**src/rtl/split_reg.sv**
```systemverilog
// Registered 1-to-N splitter for the IOb native bus: latches the slave select per transaction,
// returns ERR_DATA with m_err on decode error or slave timeout.
module split_reg #(
    parameter int                N_SLAVES = 4,
    parameter int                ADDR_W   = 32,
    parameter int                DATA_W   = 32,
    parameter int                SEL_W    = $clog2(N_SLAVES),
    parameter int                TIMEOUT  = 255,
    parameter logic [DATA_W-1:0] ERR_DATA = DATA_W'(32'hDEADBEEF)
) (
    input  logic                           clk,
    input  logic                           rst_n,
    input  logic                           m_valid,
    input  logic [ADDR_W-1:0]              m_addr,
    input  logic [DATA_W-1:0]              m_wdata,
    input  logic [DATA_W/8-1:0]            m_wstrb,
    output logic [DATA_W-1:0]              m_rdata,
    output logic                           m_ready,
    output logic                           m_err,
    output logic [N_SLAVES-1:0]            s_valid,
    output logic [N_SLAVES*ADDR_W-1:0]     s_addr,
    output logic [N_SLAVES*DATA_W-1:0]     s_wdata,
    output logic [N_SLAVES*DATA_W/8-1:0]   s_wstrb,
    input  logic [N_SLAVES*DATA_W-1:0]     s_rdata,
    input  logic [N_SLAVES-1:0]            s_ready
);

    localparam int STRB_W = DATA_W / 8;
    localparam int CNT_W  = (TIMEOUT > 0) ? $clog2(TIMEOUT + 1) : 1;

    typedef enum logic [1:0] {IDLE, REQ, RESP} state_t;

    state_t              state_reg, state_next;
    logic [SEL_W-1:0]    sel_reg, sel_next;
    logic [ADDR_W-1:0]   addr_reg, addr_next;
    logic [DATA_W-1:0]   wdata_reg, wdata_next;
    logic [STRB_W-1:0]   wstrb_reg, wstrb_next;
    logic [DATA_W-1:0]   rdata_reg, rdata_next;
    logic                err_reg, err_next;
    logic [CNT_W-1:0]    count_reg, count_next;
    logic [SEL_W-1:0]    m_sel;
    logic [DATA_W-1:0]   slave_rdata [N_SLAVES];

    assign m_sel = m_addr[ADDR_W-1 -: SEL_W];

    always_ff @(posedge clk or negedge rst_n) begin
        if (!rst_n) begin
            state_reg <= IDLE;
            sel_reg   <= '0;
            addr_reg  <= '0;
            wdata_reg <= '0;
            wstrb_reg <= '0;
            rdata_reg <= '0;
            err_reg   <= 1'b0;
            count_reg <= '0;
        end else begin
            state_reg <= state_next;
            sel_reg   <= sel_next;
            addr_reg  <= addr_next;
            wdata_reg <= wdata_next;
            wstrb_reg <= wstrb_next;
            rdata_reg <= rdata_next;
            err_reg   <= err_next;
            count_reg <= count_next;
        end
    end

    always_comb begin
        state_next = state_reg;
        sel_next   = sel_reg;
        addr_next  = addr_reg;
        wdata_next = wdata_reg;
        wstrb_next = wstrb_reg;
        rdata_next = rdata_reg;
        err_next   = err_reg;
        count_next = count_reg;
        case (state_reg)
            IDLE: begin
                if (m_valid) begin
                    if (int'(m_sel) < N_SLAVES) begin
                        state_next = REQ;
                        sel_next   = m_sel;
                        addr_next  = m_addr;
                        wdata_next = m_wdata;
                        wstrb_next = m_wstrb;
                        count_next = '0;
                    end else begin
                        state_next = RESP;
                        rdata_next = ERR_DATA;
                        err_next   = 1'b1;
                    end
                end
            end
            REQ: begin
                // Ready is checked before the timeout so a same-cycle ready still completes normally.
                if (s_ready[sel_reg]) begin
                    state_next = RESP;
                    rdata_next = slave_rdata[sel_reg];
                    err_next   = 1'b0;
                end else if ((TIMEOUT != 0) && (int'(count_reg) == TIMEOUT - 1)) begin
                    state_next = RESP;
                    rdata_next = ERR_DATA;
                    err_next   = 1'b1;
                end else begin
                    count_next = count_reg + CNT_W'(1);
                end
            end
            RESP: state_next = IDLE;
            default: state_next = IDLE;
        endcase
    end

    // Each slice is registered from the next-state values, so it is live exactly while in REQ.
    for (genvar gi = 0; gi < N_SLAVES; gi++) begin : g_slice
        logic                route_next;
        logic                valid_reg;
        logic [ADDR_W-1:0]   addr_out_reg;
        logic [DATA_W-1:0]   wdata_out_reg;
        logic [STRB_W-1:0]   wstrb_out_reg;

        assign route_next = (state_next == REQ) && (sel_next == SEL_W'(gi));

        always_ff @(posedge clk or negedge rst_n) begin
            if (!rst_n) begin
                valid_reg     <= 1'b0;
                addr_out_reg  <= '0;
                wdata_out_reg <= '0;
                wstrb_out_reg <= '0;
            end else begin
                valid_reg     <= route_next;
                addr_out_reg  <= route_next ? addr_next  : '0;
                wdata_out_reg <= route_next ? wdata_next : '0;
                wstrb_out_reg <= route_next ? wstrb_next : '0;
            end
        end

        assign slave_rdata[gi]                  = s_rdata[gi*DATA_W +: DATA_W];
        assign s_valid[gi]                      = valid_reg;
        assign s_addr[gi*ADDR_W +: ADDR_W]      = addr_out_reg;
        assign s_wdata[gi*DATA_W +: DATA_W]     = wdata_out_reg;
        assign s_wstrb[gi*STRB_W +: STRB_W]     = wstrb_out_reg;
    end

    assign m_ready = (state_reg == RESP);
    assign m_err   = err_reg & m_ready;
    assign m_rdata = rdata_reg;

endmodule

```
**config.mk**
```make
export PLATFORM = ihp-sg13g2
export DESIGN_NAME = split_reg
export DESIGN_NICKNAME = d
export VERILOG_FILES = /design/src/rtl/split_reg.sv
export SDC_FILE = /design/constraint.sdc
export NUM_CORES = 1
export LEC_CHECK = 0
export BUFFER_PORTS_ARGS = -buffer_cell sg13g2_buf_4
export CORE_UTILIZATION = 54
export DETAILED_ROUTE_END_ITERATION = 6
export GPL_TIMING_DRIVEN = 0
export PLACE_DENSITY = 0.95
export RECOVER_POWER = 50
export SLEW_MARGIN = 20
export SYNTH_ARGS = -nofsm -noshare
export SYNTH_HDL_FRONTEND = slang
export SYNTH_SLANG_ARGS = --single-unit
```
**constraint.sdc**
```tcl
create_clock -name clk -period 2.5 [get_ports clk]
set_input_delay 0.25 -clock clk [delete_from_list [all_inputs] [get_ports clk]]
set_output_delay 0.25 -clock clk [all_outputs]
set_load 0.1 [all_outputs]
```
==> results of run 1 <==
[final cells by class]
type | instances | area [um^2]
Timing Repair Buffer | 637 | 6104
Clock buffer | 66 | 2776
Fill cell | 1775 | 12320
Buffer | 70 | 702.2
Sequential cell | 389 | 19060
Multi-Input combinational cell | 570 | 5748
Inverter | 103 | 560.7
[power by group]
group | switching (mW) | internal (mW)
logic | 6.67 | 1.89
registers | 0.360 | 10.8
clock network | 1.80 | 3.52
[per-stage QoR]
step	std cells	worst slack [ns]
3_5_place_dp	1769	0.2970
4_1_cts	1835	0.2691
3_3_place_gp	1644	-0.3496
6_report	1835	0.2636
2_1_floorplan	1132	0.7777
5_1_grt	1835	0.09493
[worst register-to-register path, stage by stage, from the launching register on]
cell      delay (ns)
dfrbpq_1        0.20
buf_1           0.15
buf_1           0.22
nand2_1         0.10
nand4_1         0.11
a21oi_1         0.15
o21ai_1         0.12
buf_2           0.18
buf_4           0.15
buf_1           0.25
buf_4           0.19
buf_1           0.21
nor2_1          0.08
[final timing paths]
path | startpoint | end | slack, ns | cells after the start
max | sel_reg[1] | g_slice[0].wstrb_out_reg[1] | 0.26 | 12
min in group asynchronous | rst_n | g_slice[3].wstrb_out_reg[2] | 0.60 | 3
max reg2reg | sel_reg[1] | g_slice[0].wstrb_out_reg[1] | 0.26 | 12
max in group asynchronous | rst_n | g_slice[2].wdata_out_reg[9] | 0.83 | 7
min | m_addr[8] | addr_reg[8] | 0.20 | 3
min reg2reg | m_rdata[26] | m_rdata[26] | 0.29 | 2
[synthesized netlist by cell type, drive strengths merged]
cell type    n  area share (%)
xnor2        2            0.11
a221oi       2            0.11
buf         70             2.7
nor2       304             8.7
nand4        4            0.17
a21o        10            0.49
inv        103             2.2
a21oi       97             3.4
nand2b       3            0.10
nor3         1           0.035
nand2        8            0.22
nor2b       11            0.40
mux4        33             4.8
o21ai       10            0.35
or2          2           0.070
dfrbpq     389              73
nand3        4            0.14
and2        69             2.4
xor2         2            0.11
and3         4            0.19
and4         2            0.11
nor4         2            0.13
[layer usage]
layer	part of all wire (%)	vias up	GRT usage [%]
Metal5	0.24	-	0.05322
Metal4	5.9	8	1.413
Metal3	39	461	19.25
Metal2	55	5523	39.29
Metal1	-	5324	-
[cell families (layout without fill, tap and decap cells)]
kind of cell           Yosys count  after routing  synth area share, %
AO/OA/AOI/OAI                  119            119                4.322
XOR/XNOR                         4              4               0.2227
buffers and inverters          173            876                4.851
flip-flops                     389            389                73.10
multiplexers                    33             33                4.823
AND/OR/NAND/NOR                414            414                12.68
==> results.yml, run 1 <==
global_routing:
  grt_max_degree: 9
  grt_pass1_vias: 11220
  grt_pass1_wl_um: 103700
  grt-ovfl-total: 0
  grtUsageTotal_pct: 14.42
  antenna_found_initial: 0
synthesis:
  synthCells: 1132
  ys_ff_latch: 389
  netlist_area_um2: 26070
  synth_fp_nets: 1335
  yosysWarnings: 1
  synth.yosys.seq_area_share_pct: 73.10
  ys_types: 28
  syn_avg_cell_area_um2: 23.03
floorplanning:
  die_y_um: 254.7
  row_count: 57
  num_tap_cells: 0
  ios: 513
  initial_core_util_pct: 55.16
  core_area_um2: 47260
  dieWidth_um: 254.7
  die-area_um2: 64880
drt:
  metal3_wirelength_um: 28240
  post_drt_via_cell_ratio: 6.167
  drcViolationCount: 0
  routed_wl_um: 73170
  dr_wl_metal4_um: 4348
  drt-initial-drc-count: 697
  vias: 11320
  post_drt_wl_per_cell_um: 39.87
  metal2_length_um: 40410
  antenna_left: 0
  drt_first_pass_iters: 5
setup_path:
  worst-path-max-fanout: 8
  required_ns: 2.69
  startpoint_type: "flip-flop"
  crit_type: "flip-flop to flip-flop"
  slowest_delay_ns: 0.25
  crit_chain: "buf_1 -> buf_1 -> nand2_1 -> nand4_1 -> a21oi_1 -> o21ai_1 -> buf_2 -> buf_4 -> buf_1 -> buf_4 -> buf_1 -> nor2_1"
  critPathBufInv: 7
  crit_top_cell: "buf_1"
  cp_slowest_cell: "buf_1"
  cp.arrival_ns: 2.43
  cp_top_family: "buffers and inverters"
  end_kind: "flip-flop"
placed_design:
  routabilityCongestion: 0.5910
  port_buffers: 512
  dp_hpwl_um: 57630
  placed_cell_area_um2: 34410
clocking:
  htreeDepth: 3
  clock_latency_ns: 0.33
  cts_setup_buffers: 0
  cts.sinks: 389
  clk_path_buf_depth: 3
  cts_resized: 0
  clkTransAtPathRegs_ns: 0.03
  postCtsHoldBufs: 0
  cts_tree: "done"
  clockRootBuffer: "buf_8"
  cts_buffers: 58
pwr:
  p_total_mw: 25.02
  max-vdd-ir-drop_mv: 17.77
  powerDensity_nw_per_um2: 716.0
  leakage_nw: 1091
timing:
  setup-violations-final: 0
  hold_violations: 0
  max_freq_mhz: 447.1
  finalSetupTns_ns: 0
  finalHoldWorstSlack_ns: 0.1964
  worst_pin_slew_ns: 0.4939
  slew_headroom_pct: 80.30
  drv_slew: 0
  fin_crit_ns: 2.236
  drv_fanout: 0
  rsz0062_at_grt: "no"
  fin_worst_skew_ns: 0.01009
  final.period_utilization_pct: 89.46
status:
  outcome: "finished, final reports clean"
cells_and_area:
  fin_nets: 2032
  diodes: 0
  drive_gt1_share_pct: 17.60
  layout_commonest_cell: "buf_1"
  synthToLayoutAreaGrowth_pct: 34.06
  final_cell_mix: "buf_1 (469), dfrbpq_1 (389), nor2_1 (286), buf_4 (214), inv_1 (103)"
  fin_util_pct: 73.94
  fin_area_um2: 34950
job:
  maxCapViolations: 0
hold_path:
  hold_class: "input pin to flip-flop"
Power figures use the tool's default switching activity.
==> inputs of run 2 (changes only) <==
--- a/config.mk
+++ b/config.mk
@@ -5,7 +5,7 @@
 export SDC_FILE = /design/constraint.sdc
 export NUM_CORES = 1
 export LEC_CHECK = 0
-export BUFFER_PORTS_ARGS = -buffer_cell sg13g2_buf_4
+export BUFFER_PORTS_ARGS = -buffer_cell sg13g2_buf_2
 export CORE_UTILIZATION = 54
 export DETAILED_ROUTE_END_ITERATION = 6
 export GPL_TIMING_DRIVEN = 0
==> results.yml, run 2 (same netlist as run 1, synthesis figures left out) <==
status:
  outcome: "finished, final reports clean"
drt:
  post_drt_wl_per_cell_um: 38.35
  dr_wl_metal4_um: 4604
  drt-initial-drc-count: 744
  drt_first_pass_iters: 5
  routed_wl_um: 70410
  metal3_wirelength_um: 27490
  drcViolationCount: 0
  post_drt_via_cell_ratio: 6.158
  metal2_length_um: 38270
  vias: 11310
  antenna_left: 0
cells_and_area:
  synthToLayoutAreaGrowth_pct: 29.82
  layout_commonest_cell: "buf_1"
  final_cells: 1836
  fin_nets: 2033
  final_cell_mix: "buf_1 (470), dfrbpq_1 (389), nor2_1 (286), buf_2 (222), inv_1 (103)"
  drive_gt1_share_pct: 17.65
  fin_util_pct: 71.61
  diodes: 0
placed_design:
  port_buffers: 512
  dp_hpwl_um: 54170
  dpl.cell_count: 1770
  routabilityCongestion: 0.5969
global_routing:
  grt_max_degree: 9
  grtUsageTotal_pct: 13.93
  grt-ovfl-total: 0
  antenna_found_initial: 0
  grt_pass1_vias: 11300
  grt_pass1_wl_um: 100700
pwr:
  p_total_mw: 24.90
  max-vdd-ir-drop_mv: 6.469
  powerDensity_nw_per_um2: 735.8
  leakage_nw: 1115
setup_path:
  end_kind: "flip-flop"
  crit_chain: "buf_1 -> buf_1 -> nand2_1 -> nand4_1 -> a21oi_1 -> o21ai_1 -> buf_2 -> buf_4 -> buf_1 -> buf_4 -> buf_1 -> nor2_1"
  required_ns: 2.69
  crit_top_cell: "buf_1"
  cp.arrival_ns: 2.46
  startpoint_type: "flip-flop"
  cp_slowest_cell: "buf_1"
  crit_type: "flip-flop to flip-flop"
  worst-path-max-fanout: 8
  slowest_delay_ns: 0.26
clocking:
  htreeDepth: 3
  cts_resized: 0
  clockRootBuffer: "buf_8"
  cts_tree: "done"
  cts.sinks: 389
  cts_setup_buffers: 0
  postCtsHoldBufs: 0
  clock_latency_ns: 0.34
  cts_buffers: 58
  clkTransAtPathRegs_ns: 0.03
  clk_path_buf_depth: 3
timing:
  rsz0062_at_grt: "no"
  final.period_utilization_pct: 90.85
  fin_worst_skew_ns: 0.02194
  setup-violations-final: 0
  fin_crit_ns: 2.271
  finalHoldWorstSlack_ns: 0.1858
  drv_fanout: 0
  slew_headroom_pct: 80.97
  max_freq_mhz: 440.3
  hold_violations: 0
  worst_pin_slew_ns: 0.4772
  drv_slew: 0
floorplanning:
  num_tap_cells: 0
  die-area_um2: 64880
  dieWidth_um: 254.7
  ios: 513
  row_count: 57
  initial_core_util_pct: 55.16
  core_area_um2: 47260
  die_y_um: 254.7
hold_path:
  hold_class: "input pin to flip-flop"
job:
  maxCapViolations: 0
[run 2: layer usage]
| metal | global-route usage, % | part of all wire, % |
|---|---|---|
| Metal2 | 37.46 | 54 |
| Metal3 | 18.97 | 39 |
| Metal4 | 1.440 | 6.5 |
| Metal5 | 0 | 0.067 |
[run 2: final timing paths]
check / start / end / slack, ns / depth (start not counted)
max: sel_reg[1] / g_slice[0].wdata_out_reg[27] / 0.23 / 12
min: m_addr[12] / addr_reg[12] / 0.19 / 3
max reg2reg: sel_reg[1] / g_slice[0].wdata_out_reg[27] / 0.23 / 12
min reg2reg: m_rdata[27] / m_rdata[27] / 0.29 / 2
max in group asynchronous: rst_n / g_slice[0].addr_out_reg[6] / 0.99 / 8
min in group asynchronous: rst_n / wdata_reg[5] / 0.53 / 3
[run 2: power by group]
part | internal (mW) | switching [mW]
logic | 1.82 | 6.61
clock network | 3.52 | 1.80
registers | 10.8 | 0.360
total | 16.1 | 8.78
[run 2: area by class of cell]
class / count / area [um^2]
fill: 1931 / 13420
buffer: 70 / 702.2
timing repair buffer: 638 / 5000
sequential: 389 / 19060
multi-input combinational: 570 / 5748
inverter: 103 / 560.7
clock buffer: 66 / 2776
[run 2: critical path, delay by kind of cell (launching register included)]
kind | cells | cell delay [ns]
flops | 1 | 0.19
compound gates | 2 | 0.24
buf+inv | 7 | 1.40
simple gates | 3 | 0.31
[run 2: stage by stage]
stage          worst slack, ns  instance area [um^2]  setup TNS (ns)
2_1_floorplan           0.7777                 26070               0
3_3_place_gp            -2.389                 30710         -853.16
3_5_place_dp            0.3359                 31630               0
4_1_cts                 0.3345                 34400               0
5_1_grt                 0.1386                 33840               0
6_report                0.2287                 33840               0
==> inputs of run 3 (changes only) <==
--- a/config.mk
+++ b/config.mk
@@ -6,10 +6,12 @@
 export NUM_CORES = 1
 export LEC_CHECK = 0
 export BUFFER_PORTS_ARGS = -buffer_cell sg13g2_buf_2
-export CORE_UTILIZATION = 54
+export CELL_PAD_IN_SITES_DETAIL_PLACEMENT = 0
+export CELL_PAD_IN_SITES_GLOBAL_PLACEMENT = 1
+export CORE_UTILIZATION = 44
 export DETAILED_ROUTE_END_ITERATION = 6
 export GPL_TIMING_DRIVEN = 0
-export PLACE_DENSITY = 0.95
+export PLACE_DENSITY_LB_ADDON = 0.1
 export RECOVER_POWER = 50
 export SLEW_MARGIN = 20
 export SYNTH_ARGS = -nofsm -noshare
==> results.yml, run 3 (same netlist as run 1, synthesis figures left out) <==
clocking:
  cts_setup_buffers: 0
  htreeDepth: 3
  clock_latency_ns: 0.33
  cts_tree: "done"
  clockRootBuffer: "buf_8"
  cts.sinks: 389
  postCtsHoldBufs: 0
  clk_path_buf_depth: 3
  cts_resized: 0
  clkTransAtPathRegs_ns: 0.03
  cts_buffers: 58
setup_path:
  critPathBufInv: 7
  crit_chain: "buf_1 -> buf_1 -> nand2_1 -> nand4_1 -> a221oi_1 -> o21ai_1 -> buf_4 -> buf_8 -> buf_1 -> buf_8 -> buf_1 -> nor2_2"
  path_depth: 12
  crit_type: "flip-flop to flip-flop"
  required_ns: 2.70
  startpoint_type: "flip-flop"
  cp_top_family: "buffers and inverters"
  r2r_cells: 12
  crit_top_cell: "buf_1"
  cp.arrival_ns: 2.43
  r2r_start: "sel_reg[1]"
  end_kind: "flip-flop"
  slowest_delay_ns: 0.29
  r2r_slack_ns: 0.27
  cp_slowest_cell: "a221oi_1"
  r2r_end: "g_slice[1].wstrb_out_reg[2]"
  worst-path-max-fanout: 8
job:
  maxCapViolations: 0
cells_and_area:
  diodes: 0
  fin_util_pct: 57.59
  fin_nets: 2030
  layout_commonest_cell: "buf_1"
  synthToLayoutAreaGrowth_pct: 29.80
  drive_gt1_share_pct: 18.11
  final_cells: 1833
  final_cell_mix: "buf_1 (459), dfrbpq_1 (389), nor2_1 (286), buf_2 (230), inv_1 (103)"
hold_path:
  hp-start: "m_addr[25]"
  min_to: "addr_reg[25]"
  hold_class: "input pin to flip-flop"
  holdPathStages: 3
floorplanning:
  row_count: 64
  initial_core_util_pct: 44.37
  num_tap_cells: 0
  core_area_um2: 58760
  die_y_um: 278.4
  ios: 513
  dieWidth_um: 278.4
  die-area_um2: 77510
global_routing:
  grt_pass1_wl_um: 92350
  grt-ovfl-total: 0
  grt_max_degree: 9
  grt_pass1_vias: 10830
  antenna_found_initial: 0
  grtUsageTotal_pct: 10.76
timing:
  final.period_utilization_pct: 89.30
  worst_slack_ns: 0.2674
  fin_crit_ns: 2.233
  rsz0062_at_grt: "no"
  setup-violations-final: 0
  worst_pin_slew_ns: 0.5035
  slew_headroom_pct: 79.92
  finalHoldWorstSlack_ns: 0.1828
  drv_slew: 0
  hold_violations: 0
  fin_worst_skew_ns: 0.01255
  max_freq_mhz: 447.9
  drv_fanout: 0
status:
  outcome: "finished, final reports clean"
pwr:
  leakage_nw: 1768
  p_total_mw: 24.60
  max-vdd-ir-drop_mv: 6.984
  powerDensity_nw_per_um2: 727.1
placed_design:
  port_buffers: 512
  dp_hpwl_um: 52300
  routabilityCongestion: 0.5702
  dp_slack_ns: 0.3001
  dpl.cell_count: 1767
drt:
  antenna_left: 0
  vias: 10020
  drcViolationCount: 0
  routed_wl_um: 65000
  drt-initial-drc-count: 474
  drt_first_pass_iters: 4
  post_drt_wl_per_cell_um: 35.46
  post_drt_via_cell_ratio: 5.469
run 3: where the power goes:
| part | switching, mW | internal, mW |
|---|---|---|
| Clock | 1.79 | 3.52 |
| Sequential | 0.312 | 10.8 |
| Combinational | 6.37 | 1.82 |
run 3: per-stage QoR:
step	TNS [ns]	instance area, um^2
after floorplan	0	26070
after global placement	-947.64	30710
after detailed placement	0	31610
after CTS	0	34380
after global routing	0	33840
final	0	33840
run 3: worst register-to-register path, stage by stage (launching register included):
cell and delay [ns]:
dfrbpq_1 0.18, buf_1 0.14, buf_1 0.21, nand2_1 0.07, nand4_1 0.22, a221oi_1 0.29
o21ai_1 0.10, buf_4 0.13, buf_8 0.09, buf_1 0.21, buf_8 0.15, buf_1 0.22
nor2_2 0.08
run 3: per-layer routing:
metal | global-route usage, % | share of wire, % | wire length, um | up-vias
Metal1 | - | - | - | 5329
Metal2 | 26.70 | 54 | 35370 | 4584
Metal3 | 17.15 | 45 | 28930 | 107
Metal4 | 0.1002 | 1.0 | 682 | 4
Metal5 | 0 | 0.026 | 17 | -
run 3: layout make-up:
type | instances | area, um^2
sequential | 389 | 19060
multi-input combinational | 570 | 5748
buffer | 70 | 702.2
inverter | 103 | 560.7
fill | 3163 | 24920
timing repair buffer | 635 | 4993
clock buffer | 66 | 2776
run 3: how the worst max path moves through the flow:
stage                 startpoint                            to  slack (ns)
floorplan           state_reg[1]                         m_err        0.78
global placement           rst_n                    m_rdata[6]       -2.59
detailed placement    sel_reg[0]  g_slice[1].wdata_out_reg[26]        0.30
CTS                   sel_reg[0]  g_slice[1].wdata_out_reg[25]        0.30
global route          sel_reg[1]  g_slice[3].wdata_out_reg[28]        0.07
finish                sel_reg[1]   g_slice[1].wstrb_out_reg[2]        0.27
